<file path="src/rtl/multicycle_divider.sv">
// Iterative restoring divider, signed or unsigned, resolving BITS_PER_CYCLE quotient bits per cycle.
// Divide-by-zero and signed overflow finish one cycle after start with fixed results.
module multicycle_divider #(
  parameter int unsigned DIV_WIDTH      = 8,
  parameter int unsigned BITS_PER_CYCLE = 1
) (
  input  logic                 clk,
  input  logic                 rst,
  input  logic                 start,
  input  logic                 sign,
  input  logic [DIV_WIDTH-1:0] in1,
  input  logic [DIV_WIDTH-1:0] in2,
  output logic [DIV_WIDTH-1:0] q,
  output logic [DIV_WIDTH-1:0] r,
  output logic                 ready,
  output logic                 busy,
  output logic                 dbz,
  output logic                 ovf
);

  localparam int unsigned W  = DIV_WIDTH;
  localparam int unsigned N  = DIV_WIDTH / BITS_PER_CYCLE;
  localparam int unsigned CW = $clog2(N + 1);

  localparam logic [1:0] IDLE = 2'd0;
  localparam logic [1:0] CALC = 2'd1;
  localparam logic [1:0] FIX  = 2'd2;
  localparam logic [1:0] DONE = 2'd3;

  localparam logic [W-1:0] MOST_NEG = {1'b1, {(W-1){1'b0}}};

  logic [1:0]    state, state_nx;
  logic [W-1:0]  dvd;   // dividend shifting out, quotient shifting in
  logic [W-1:0]  dvs;   // divisor magnitude
  logic [W-1:0]  rem;   // partial remainder, always below dvs
  logic [W-1:0]  dvd_step, rem_step;
  logic [CW-1:0] cnt;
  logic          neg_q, neg_r, dbz_p, ovf_p;
  logic          zero_c, ovf_c;
  logic [W-1:0]  in1_abs_c, in2_abs_c;

  assign zero_c    = (in2 == '0);
  assign ovf_c     = sign && (in1 == MOST_NEG) && (in2 == '1);
  assign in1_abs_c = (sign && in1[W-1]) ? (~in1 + W'(1)) : in1;
  assign in2_abs_c = (sign && in2[W-1]) ? (~in2 + W'(1)) : in2;

  // State register
  always_ff @(posedge clk or posedge rst) begin
    if (rst) state <= IDLE;
    else     state <= state_nx;
  end

  // Next-state logic; special cases skip straight to FIX
  always_comb begin
    state_nx = state;
    case (state)
      IDLE, DONE: if (start) state_nx = (zero_c || ovf_c) ? FIX : CALC;
      CALC:       if (cnt == CW'(N - 1)) state_nx = FIX;
      FIX:        state_nx = DONE;
      default:    state_nx = IDLE;
    endcase
  end

  // BITS_PER_CYCLE restoring steps chained combinationally
  always_comb begin : step
    logic [W:0] trial;
    logic [W:0] diff;
    trial    = '0;
    diff     = '0;
    dvd_step = dvd;
    rem_step = rem;
    for (int i = 0; i < int'(BITS_PER_CYCLE); i++) begin
      trial    = {rem_step, dvd_step[W-1]};
      diff     = trial - {1'b0, dvs};
      dvd_step = {dvd_step[W-2:0], ~diff[W]};
      rem_step = diff[W] ? trial[W-1:0] : diff[W-1:0];
    end
  end

  // Datapath and registered outputs
  always_ff @(posedge clk or posedge rst) begin
    if (rst) begin
      dvd   <= '0;
      dvs   <= '0;
      rem   <= '0;
      cnt   <= '0;
      neg_q <= 1'b0;
      neg_r <= 1'b0;
      dbz_p <= 1'b0;
      ovf_p <= 1'b0;
      q     <= '0;
      r     <= '0;
      ready <= 1'b0;
      busy  <= 1'b0;
      dbz   <= 1'b0;
      ovf   <= 1'b0;
    end else begin
      case (state)
        IDLE, DONE: begin
          if (start) begin
            neg_q <= sign && (in1[W-1] ^ in2[W-1]);
            neg_r <= sign && in1[W-1];
            dbz_p <= zero_c;
            ovf_p <= ovf_c;
            dvd   <= (zero_c || ovf_c) ? in1 : in1_abs_c;
            dvs   <= in2_abs_c;
            rem   <= '0;
            cnt   <= '0;
            ready <= 1'b0;
            dbz   <= 1'b0;
            ovf   <= 1'b0;
            busy  <= 1'b1;
          end
        end
        CALC: begin
          dvd <= dvd_step;
          rem <= rem_step;
          cnt <= cnt + CW'(1);
        end
        FIX: begin
          if (dbz_p) begin
            q   <= '1;
            r   <= dvd;
            dbz <= 1'b1;
          end else if (ovf_p) begin
            q   <= dvd;
            r   <= '0;
            ovf <= 1'b1;
          end else begin
            q <= neg_q ? (~dvd + W'(1)) : dvd;
            r <= neg_r ? (~rem + W'(1)) : rem;
          end
          ready <= 1'b1;
          busy  <= 1'b0;
        end
        default: ;
      endcase
    end
  end

endmodule

</file>
<file path="config.mk">
export PLATFORM = asap7
export DESIGN_NAME = multicycle_divider
export DESIGN_NICKNAME = d
export VERILOG_FILES = /design/src/rtl/multicycle_divider.sv
export SDC_FILE = /design/constraint.sdc
export NUM_CORES = 1
export LEC_CHECK = 0
export BUFFER_PORTS_ARGS = -buffer_cell BUFx2_ASAP7_75t_R
export CORE_MARGIN = 0.75
export CORE_UTILIZATION = 48
export CORNER = BC
export DETAILED_ROUTE_END_ITERATION = 16
export HOLD_SLACK_MARGIN = 12.0
export PLACE_DENSITY_LB_ADDON = 0.12
export SLEW_MARGIN = 20
export SYNTH_ARGS = -nofsm -noshare
export SYNTH_HDL_FRONTEND = slang
export SYNTH_SLANG_ARGS = --single-unit
</file>
<file path="constraint.sdc">
# times in ps, capacitances in fF
create_clock -name clk -period 720 [get_ports clk]
set_input_delay 36 -clock clk [delete_from_list [all_inputs] [get_ports clk]]
set_output_delay 36 -clock clk [all_outputs]
set_load 5 [all_outputs]
</file>
==> key figures, run 1 <==
Global routing
  – First-pass GRT wire length: about 1700 um
  – Pin count of the biggest net entering global routing: 55
  – Gr usage total: 0.0860
  – Total gr overflow: 0
  – Vias in the first global route: around 3600

Timing
  – Minimum clock period: roughly 290 ps
  – Worst setup margin: 426 ps
  – Fin Clk Skew: 4.97 ps
  – Final hold vios: 0
  – Worst Max-Slew Pin Slew: 135 ps
  – Final period util: 0.408
  – Fmax: 3400 MHz
  – Total negative slack: 0 ps
  – Setup violations, final: 0
  – Unrepaired setup endpoints after global routing: no
  – Max-slew violations: 0
  – Slew headroom: 0.577

Routing
  – DRT antenna net count: 0
  – Drt via density: 7.05
  – M2 Wirelength: 404 um
  – Drt pass-1 iters: 4
  – DR WL M3: 512 um
  – Drt total wl: 1000 um
  – Detailed-route wire length per cell: 1.88 um
  – Wire length on M4: ~70 um
  – Top Layer Used: M5
  – Vias: 3763
  – Starting DRT DRC Count: just over 90
  – Residual DRC count: 0

Placed design
  – Dpl ws: between 400 and 500 ps
  – Hpwl dp: 762 um
  – GP Congestion: between 0.5 and 0.6
  – IO buf count: 39

Setup path
  – Crit path kind: register to register
  – Critical path launch point type: register
  – Req. time, crit path: 761 ps
  – Maximum fanout along the worst path: 15
  – Crit end category: register
  – Worst Path Arrival: approximately 340 ps

Clocking
  – H-tree depth: 2
  – CTS Buf Count: 5
  – Clock latency at the later pin of the worst-skew pair: about 44 ps
  – CTS tree: built
  – Resized Gates After CTS: 0
  – Clock transition at path regs: around 37 ps
  – Clk buf depth: 2
  – # Post-CTS Setup Buffers: 0
  – Total clock sinks: 54
  – Root buf cell: BUFx2

Yosys
  – Synth unique cells: 40
  – Yosys warns: 1
  – #FFs+latches synth: 54
  – Syn avg cell area: 0.139 um2
  – Area leader, netlist: DFFASRHQNx1
  – Mapped Cells: 386
  – Fraction of registers with async set or reset after synthesis: 1.00
  – Synth top cells by count: DFFASRHQNx1, INVx1, OR3x1
  – Top FF cell, synth: DFFASRHQNx1
  – Top cells by area, synth: DFFASRHQNx1, XNOR2x2, OR3x1
  – Yosys top cell area share: 0.382
  – Sequential element share of the synthesized area: 0.382
  – Mapped cell area: 53.5 um2
  – Most instantiated library cell after synthesis: DFFASRHQNx1

Die
  – Row cnt: 38
  – Boundary Pins: 40
  – Initial Utilization: 0.496
  – Die Span X: approximately 12 um
  – Core area: ~110 um2
  – Die area: 145 um2
  – Die Ht: 12.1 um

Pwr
  – Internal power: 417 uW
  – Reg power frac: 0.330
  – P_sw: approximately 340 uW
  – Combinational share of power: 0.606
  – Sw Share: 0.451
  – Leakage: about 0.029 uW
  – Peak supply drop: 0.00329 V
  – Clk pwr share: 0.064
  – Total power density per cell area: about 13000 nW/um2

Cells and area
  – Final-layout fill cell count: around 600
  – Layout cell share with drive strength beyond 1: 0.303
  – Area grow syn2layout: 10.7%
  – Post-layout nets: 479
  – N_diodes: 0

Worst hold path
  – HP Class: input port to register

Flow run
  – Max cap viols: 0

Outcome
  – Status: finished, final reports clean
-- worst max-delay path, cell delays in order (launching register included) --
cell	delay, ps
DFFASRHQNx1	64
AND2x2	24
FAx1	16
AO21x1	22
AO221x2	27
OA211x2	30
OR3x2	44
OR3x4	38
AO32x1	22
-- placed cells by master, fill, tap and decap left out, types with 3 or more instances in the layout --
cell,Yosys,routed
NAND2x1,19,19
AOI22x1,8,8
TIEHIx1,1,54
AND4x1,4,4
INVx1,42,42
XNOR2x2,23,23
OAI22x1,7,7
AND2x2,9,9
OR2x2,3,3
OA211x2,10,10
OR3x1,29,29
XOR2x2,8,8
NOR2x1,10,10
AND3x1,18,18
AO32x1,10,10
AO22x1,5,5
BUFx2,26,45
OAI21x1,16,16
INVx4,1,3
AOI21x1,4,4
AO21x1,28,28
OA21x2,24,24
DFFASRHQNx1,54,54
MAJx2,4,4
-- power groups by stage --
stage | clock network [uW] | registers (uW) | logic [uW]
final | 48.7 | 250 | 460
after global routing | 53.1 | 255 | 481
after CTS | 50.1 | 250 | 461
after detailed placement | 0 | 254 | 460
after global placement | 0 | 253 | 458
after floorplan | 0 | 219 | 457
-- metal layers --
metal | global-route usage | vias to the layer above
M7 | 0 | -
M6 | 0 | 0
M5 | 0.0169 | 0
M4 | 0.0190 | 27
M3 | 0.176 | 183
M2 | 0.206 | 2129
M1 | - | 1424
-- path summary, 6_finish.rpt --
| path | start | cells past startpoint | slack (ps) | end |
|---|---|---|---|---|
| setup / recovery | dvd[7]$_DFFE_PP0P_ | 8 | 426 | rem[0]$_DFFE_PP0P_ |
| max in group asynchronous | rst | 3 | 667 | dvd[5]$_DFFE_PP0P_ |
| hold reg to reg | q[2]$_DFFE_PP0P_ | 1 | 38 | q[2]$_DFFE_PP0P_ |
| hold / removal | in1[7] | 3 | 17 | neg_r$_DFFE_PP0P_ |
| min in group asynchronous | rst | 3 | 24 | r[6]$_DFFE_PP0P_ |
| setup reg to reg | dvd[7]$_DFFE_PP0P_ | 8 | 426 | rem[0]$_DFFE_PP0P_ |
-- final cells by class --
class / count / area, um2 / area share
timing repair buffer: 41 / 3.00 / 0.0507
inverter: 46 / 2.11 / 0.0357
tap: 76 / 2.22 / 0.0374
clock inverter: 2 / 0.175 / 0.00295
multi-input combinational: 256 / 28.6 / 0.482
clock buffer: 5 / 0.365 / 0.00615
sequential: 54 / 20.5 / 0.345
tie: 54 / 2.36 / 0.0398
-- flip-flops by register name, summed over array words and instances (netlist names) --
| signal | count |
|---|---|
| rem | 8 |
| cnt | 4 |
| r | 8 |
| dvs | 8 |
| neg_r | 1 |
| busy | 1 |
| dvd | 8 |
| dbz | 1 |
| dbz_p | 1 |
| ovf | 1 |
| neg_q | 1 |
| q | 8 |
| ovf_p | 1 |
| state | 2 |
| ready | 1 |
-- cells by family (layout without fill, tap and decap cells) --
logic type | after synthesis | after routing | share of synthesized area
AOI/OAI and AO/OA | 119 | 119 | 0.254
xor gates and xnor gates | 31 | 31 | 0.0929
adders and majority gates | 5 | 5 | 0.0136
buffers and inverters | 75 | 94 | 0.0831
DFF | 54 | 54 | 0.382
other | 1 | 54 | 0.000817
and+or+nand+nor | 101 | 101 | 0.173
-- through the flow --
stage / power (uW) / util / std cells / instance area (um2) / hold WS [ps]
final: 759 / 0.549 / 534 / 59.3 / 17.0
after global routing: 790 / 0.549 / 534 / 59.3 / 14.6
after floorplan: 676 / - / 439 / 55.9 / 37.2
after detailed placement: 715 / 0.543 / 526 / 58.7 / 38.5
after global placement: 711 / 0.543 / 526 / 58.7 / 38.2
after CTS: 762 / 0.549 / 534 / 59.3 / 15.5
-- repair_timing --
action / in CTS / in global routing
hold buffers: 1 / 0
endpoints found under the setup margin: 0 / 0
hold endpoints to repair: 1 / 0
Power figures use the tool's default switching activity.
==> inputs of run 2 (changes only) <==
==> constraint.sdc (replaced) <==
# times in ps, capacitances in fF
create_clock -name clk -period 260 [get_ports clk]
set_input_delay 13 -clock clk [delete_from_list [all_inputs] [get_ports clk]]
set_output_delay 13 -clock clk [all_outputs]
set_load 5 [all_outputs]
==> run 2 against run 1 <==
  * The flow now finishes with violations (negative setup slack)
  * Sequential power rose to 2.6 times the previous value
  * First-iteration DRC count up 1.1%
  * Via count up 6.2%
  * Cell area up 9.3%
  * Combinational power rose to 3.1 times the previous value
  * Global-route usage up 0.32 points
  * Clock skew up 0.31 ps
  * Hold slack worse by 2.7 ps
  * Largest cell class unchanged
  * Largest power group unchanged
  * Highest routed layer unchanged
==> key figures, run 2 (same netlist as run 1, synthesis figures left out) <==
Routing
  – Drt pass-1 iters: 4 (unchanged)
  – Vias: 3998 (was 3763)
  – Drt total wl: 1040 um (was 1000 um)
  – Starting DRT DRC Count: 93 (was 92)
  – DRT antenna net count: 0 (unchanged)
  – Detailed-route wire length per cell: 1.73 um (was 1.88 um)
  – Drt via density: 6.67 (was 7.05)
  – Residual DRC count: 0 (unchanged)

Worst hold path
  – Hold endpoint: dvs[5]$_DFFE_PP0P_ (was neg_r$_DFFE_PP0P_)
  – Min-delay src: in2[5] (was in1[7])
  – Hold Path Cell Cnt: 4 (was 3)
  – HP Class: input port to register (unchanged)

Placed design
  – IO buf count: 39 (unchanged)
  – GP Congestion: 0.560 (was 0.592)
  – Placed insts: 546 (was 526)
  – Dpl ws: 0.362 ps (was 433 ps)
  – Hpwl dp: 768 um (was 762 um)

Timing
  – Slew headroom: 0.568 (was 0.577)
  – Setup violations, final: 6 (was 0)
  – Fmax: 3810 MHz (was 3400 MHz)
  – Minimum clock period: 263 ps (was 294 ps)
  – Final hold vios: 0 (unchanged)
  – Max-slew violations: 0 (unchanged)
  – Unrepaired setup endpoints after global routing: yes (was no)
  – Worst Max-Slew Pin Slew: 138 ps (was 135 ps)
  – Worst setup margin: -2.55 ps (was 426 ps)
  – Final period util: 1.01 (was 0.408)
  – Fin Clk Skew: 5.28 ps (was 4.97 ps)
  – Total negative slack: -11.4 ps (was 0 ps)

Cells and area
  – Final-layout fill cell count: 608 (unchanged)
  – Most common cell after layout, fill and taps aside: BUFx2
  – N_diodes: 0 (unchanged)
  – Layout Cells excl Fill: 599 (was 534)
  – Layout cell share with drive strength beyond 1: 0.390 (was 0.303)
  – Area of all sequential standard cells: 20.5 um2 (unchanged)
  – Area grow syn2layout: 21.0% (was 10.7%)
  – Area of the multi-input gates: 28.6 um2 (unchanged)
  – Post-layout nets: 543 (was 479)
  – Most frequent cells in the layout: BUFx2, DFFASRHQNx1, TIEHIx1, INVx1, OR3x1 (was DFFASRHQNx1, TIEHIx1, BUFx2, INVx1, OR3x1)

Global routing
  – First-pass GRT wire length: 1720 um (was 1660 um)
  – Pin count of the biggest net entering global routing: 55 (unchanged)
  – Total gr overflow: 0 (unchanged)
  – Vias in the first global route: 3690 (was 3564)
  – Gr usage total: 0.0892 (was 0.0860)

Die
  – Die area: 145 um2 (unchanged)
  – Row cnt: 38 (unchanged)
  – Core area: 108 um2 (unchanged)
  – Initial Utilization: 0.496 (unchanged)
  – Die Span X: 12.1 um (unchanged)
  – Boundary Pins: 40 (unchanged)
  – Die Ht: 12.1 um (unchanged)

Setup path
  – R2R setup slack: -3 ps (was 426 ps)
  – Maximum fanout along the worst path: 6 (was 15)
  – Crit path kind: register to register (unchanged)
  – Req. time, crit path: 303 ps (was 761 ps)
  – Crit path from: dvs[0]$_DFFE_PP0P_ (was dvd[7]$_DFFE_PP0P_)
  – Launching point of the worst reg2reg path: dvs[0]$_DFFE_PP0P_ (was dvd[7]$_DFFE_PP0P_)
  – Crit end category: register (unchanged)
  – FF-to-FF path depth: 10 (was 8)
  – Worst r2r dst: rem[2]$_DFFE_PP0P_ (was rem[0]$_DFFE_PP0P_)
  – Worst Path Arrival: 305 ps (was 335 ps)
  – Critical path launch point type: register (unchanged)

Clocking
  – Clk buf depth: 2 (unchanged)
  – Root buf cell: BUFx2 (unchanged)
  – H-tree depth: 2 (unchanged)
  – CTS tree: built (unchanged)
  – Clock latency at the later pin of the worst-skew pair: 46 ps (was 44 ps)
  – Total clock sinks: 54 (unchanged)
  – CTS Buf Count: 5 (unchanged)
  – Clock transition at path regs: 37 ps (about the same)

Flow run
  – Max cap viols: 0 (unchanged)

Pwr
  – Leakage: 0.0338 uW (was 0.0294 uW)
  – Peak supply drop: 0.0101 V (was 0.00329 V)
  – Total power density per cell area: 34700 nW/um2 (was 12800 nW/um2)
  – Total power: 2250 uW (was 759 uW)

Outcome
  – Failing checks: negative setup slack
  – Status: complete, but fails checks (was finished, final reports clean)
-- run 2: critical path, stage by stage, from the launching register on --
cell,delay (ps)
DFFASRHQNx1,48
INVx1,11
AND2x2,17
FAx1,16
AO21x1,21
AO221x2,27
OA211x2,28
OR3x2,32
BUFx6f,18
OR3x1,19
AO32x1,21
-- run 2: through the flow --
step | hold WS (ps) | cell area (um2) | util
6_report | 14.3 | 64.8 | 0.600
2_1_floorplan | 18.2 | 55.9 | -
3_5_place_dp | 36.8 | 60.4 | 0.559
4_1_cts | 12.2 | 64.4 | 0.596
5_1_grt | 13.2 | 64.8 | 0.600
3_3_place_gp | 36.3 | 60.4 | 0.559
-- run 2: area by class of cell --
type                       instances  area share
inverter                          46      0.0326
clock buffer                       6     0.00833
tie                               54      0.0365
timing repair buffer             105       0.125
sequential                        54       0.316
tap                               76      0.0342
multi-input combinational        256       0.441
clock inverter                     2     0.00608
-- run 2: power by group --
part / total [uW] / internal, uW / switching, uW / leakage, uW
sequential: 650 / 495 / 155 / 0.00618
combinational: 1440 / 724 / 719 / 0.0271
clock: 158 / 50.7 / 107 / 0.000513
total: 2250 / 1270 / 982 / 0.0338
-- run 2: metal layers --
layer	part of all wire	routed length, um	vias to the layer above	GRT usage
M3	0.50	523	197	0.182
M7	0	0	-	0
M2	0.40	419	2228	0.215
M6	0	0	0	0
M1	-	-	1553	-
M5	0.017	18	0	0.0177
M4	0.071	74	20	0.0193
-- run 2: worst max path at each step --
| stage | to | slack [ps] | depth (start not counted) |
|---|---|---|---|
| 3_3_place_gp | rem[6]$_DFFE_PP0P_ | 2 | 10 |
| 2_1_floorplan | rem[7]$_DFFE_PP0P_ | -7 | 10 |
| 4_1_cts | rem[2]$_DFFE_PP0P_ | -2 | 10 |
| 3_5_place_dp | rem[3]$_DFFE_PP0P_ | 0.4 | 10 |
| 5_1_grt | rem[0]$_DFFE_PP0P_ | -7 | 10 |
| 6_report | rem[2]$_DFFE_PP0P_ | -3 | 10 |
-- run 2: what timing repair did --
item / 4_1_cts / 5_1_grt
endpoints found under the hold margin: 75 / 7
setup buffers: 1 / 2
hold buffers: 40 / 2
gates resized for setup: 0 / 2
setup endpoints to repair: 5 / 7
pin swaps: 1 / 1
==> inputs of run 3 (changes only) <==
==> constraint.sdc (replaced) <==
# times in ps, capacitances in fF
create_clock -name clk -period 260 [get_ports clk]
set_input_delay 78 -clock clk [delete_from_list [all_inputs] [get_ports clk]]
set_output_delay 78 -clock clk [all_outputs]
set_load 5 [all_outputs]
==> run 3 against run 2 <==
  * The run still ends with negative setup slack unresolved
  * Via count decreased by 1.8%
  * Flip-flop and latch count did not move
  * Register-to-register slack worse by 4 ps
  * Critical endpoint unchanged
==> key figures, run 3 (same netlist as run 1, synthesis figures left out) <==
Global routing
  – Total gr overflow: 0 (unchanged)
  – Gr usage total: 0.0893 (was 0.0892)
  – Pin count of the biggest net entering global routing: 55 (unchanged)
  – Vias in the first global route: 3624 (was 3690)
  – First-pass GRT wire length: 1720 um (about the same)

Clocking
  – Clk buf depth: 2 (unchanged)
  – H-tree depth: 2 (unchanged)
  – Clock transition at path regs: 36 ps (was 37 ps)
  – Total clock sinks: 54 (unchanged)
  – CTS tree: built (unchanged)
  – Clock latency at the later pin of the worst-skew pair: 45 ps (was 46 ps)
  – Hold Buf Count CTS: 0 (was 40)
  – CTS Buf Count: 5 (unchanged)
  – Root buf cell: BUFx2 (unchanged)

Timing
  – Worst setup margin: -6.93 ps (was -2.55 ps)
  – Minimum clock period: 267 ps (was 263 ps)
  – Setup violations, final: 7 (was 6)
  – Final period util: 1.03 (was 1.01)
  – Max-slew violations: 0 (unchanged)
  – Final hold vios: 0 (unchanged)
  – Unrepaired setup endpoints after global routing: yes (unchanged)
  – Fmax: 3750 MHz (was 3810 MHz)
  – Fin Clk Skew: 5.54 ps (was 5.28 ps)
  – Total negative slack: -29.8 ps (was -11.4 ps)
  – Worst Max-Slew Pin Slew: 142 ps (was 138 ps)
  – Slew headroom: 0.556 (was 0.568)

Setup path
  – Crit path from: dvs[0]$_DFFE_PP0P_ (unchanged)
  – Crit path kind: register to register (unchanged)
  – Launching point of the worst reg2reg path: dvs[0]$_DFFE_PP0P_ (unchanged)
  – Maximum fanout along the worst path: 6 (unchanged)
  – Req. time, crit path: 301 ps (was 303 ps)
  – Crit end category: register (unchanged)
  – Worst Path Arrival: 308 ps (was 305 ps)
  – Critical path launch point type: register (unchanged)

Pwr
  – Total power: 2290 uW (was 2250 uW)
  – Peak supply drop: 0.0120 V (was 0.0101 V)
  – Leakage: 0.0343 uW (was 0.0338 uW)
  – Total power density per cell area: 35700 nW/um2 (was 34700 nW/um2)

Die
  – Row cnt: 38 (unchanged)
  – Boundary Pins: 40 (unchanged)
  – Die area: 145 um2 (unchanged)
  – Initial Utilization: 0.496 (unchanged)
  – Core area: 108 um2 (unchanged)
  – Die Span X: 12.1 um (unchanged)
  – Die Ht: 12.1 um (unchanged)

Routing
  – Residual DRC count: 0 (unchanged)
  – Detailed-route wire length per cell: 1.79 um (was 1.73 um)
  – DRT antenna net count: 0 (unchanged)
  – Drt total wl: 1040 um (about the same)
  – Drt via density: 6.75 (was 6.67)
  – Drt pass-1 iters: 4 (unchanged)
  – Vias: 3928 (was 3998)
  – Starting DRT DRC Count: 101 (was 93)

Placed design
  – Area post-placement: 62.6 um2 (was 60.4 um2)
  – GP Congestion: 0.557 (was 0.560)
  – Hpwl dp: 786 um (was 768 um)
  – IO buf count: 39 (unchanged)

Cells and area
  – Final-layout fill cell count: 638 (was 608)
  – Layout cell share with drive strength beyond 1: 0.372 (was 0.390)
  – Design Area, Final: 64.0 um2 (was 64.8 um2)
  – Area of all sequential standard cells: 20.5 um2 (unchanged)
  – Area grow syn2layout: 19.5% (was 21.0%)
  – N_diodes: 0 (unchanged)
  – Most frequent cells in the layout: DFFASRHQNx1, TIEHIx1, BUFx3, BUFx2, INVx1 (was BUFx2, DFFASRHQNx1, TIEHIx1, INVx1, OR3x1)
  – Area of the multi-input gates: 28.7 um2 (was 28.6 um2)
  – Post-layout nets: 527 (was 543)

Outcome
  – Status: complete, but fails checks (unchanged)
  – Failing checks: negative setup slack (unchanged)

Flow run
  – Max cap viols: 0 (unchanged)

Worst hold path
  – HP Class: register to register (was input port to register)
  – Min-delay src: q[7]$_DFFE_PP0P_ (was in2[5])
[run 3: per-stage QoR]
stage               utilization  setup WS (ps)  hold WS (ps)  std cells
finish                    0.592          -6.93          38.0        582
global placement          0.579          -10.7          38.2        570
CTS                       0.591          -6.33          38.1        582
global route              0.592          -14.4          38.9        582
floorplan                     -          -6.60          37.2        439
detailed placement        0.579          -13.8          38.6        570
[run 3: worst paths after layout]
| kind | cells after the start | end | slack, ps |
|---|---|---|---|
| worst max-delay path | 10 | rem[2]$_DFFE_PP0P_ | -7 |
| worst min-delay path | 1 | q[7]$_DFFE_PP0P_ | 38 |
| min in group asynchronous | 3 | rem[6]$_DFFE_PP0P_ | 59 |
| worst min register to register | 1 | q[7]$_DFFE_PP0P_ | 38 |
| max in group asynchronous | 3 | dvs[2]$_DFFE_PP0P_ | 162 |
| worst max register to register | 10 | rem[2]$_DFFE_PP0P_ | -7 |
[run 3: what timing repair did]
| action | 4_1_cts | 5_1_grt |
|---|---|---|
| pin swaps | 1 | 2 |
| setup buffers | 5 | 0 |
| gates resized for setup | 0 | 1 |
| endpoints found under the setup margin | 5 | 8 |
[run 3: layout make-up]
class	count	area share
multi-input combinational	256	0.449
sequential	54	0.320
timing repair buffer	89	0.116
tie	54	0.0369
tap	76	0.0346
inverter	46	0.0331
clock buffer	6	0.00935
clock inverter	1	0.00160
[run 3: worst max-delay path, cell delays in order, from the launching register on]
cell and delay (ps):
DFFASRHQNx1 48, INVx1 11, AND2x2 17, FAx1 16
AO21x1 21, AO221x2 27, OA211x2 28, OR3x2 35
BUFx6f 19, OR3x1 19, AO32x1 21
[run 3: power by group]
group	switching [uW]	leakage, uW	total (uW)	internal [uW]
clock	103	0.000527	159	56.5
sequential	152	0.00618	647	495
combinational	735	0.0276	1480	746
total	989	0.0343	2290	1300
[run 3: layer usage]
layer / share of wire / vias to the layer above / wire length [um] / GRT usage
M5: 0.022 / 0 / 23 / 0.0211
M6: 0 / 0 / 0 / 0
M1: - / 1519 / - / -
M4: 0.072 / 25 / 75 / 0.0182
M2: 0.40 / 2197 / 420 / 0.215
M3: 0.50 / 187 / 523 / 0.181
M7: 0 / - / 0 / 0
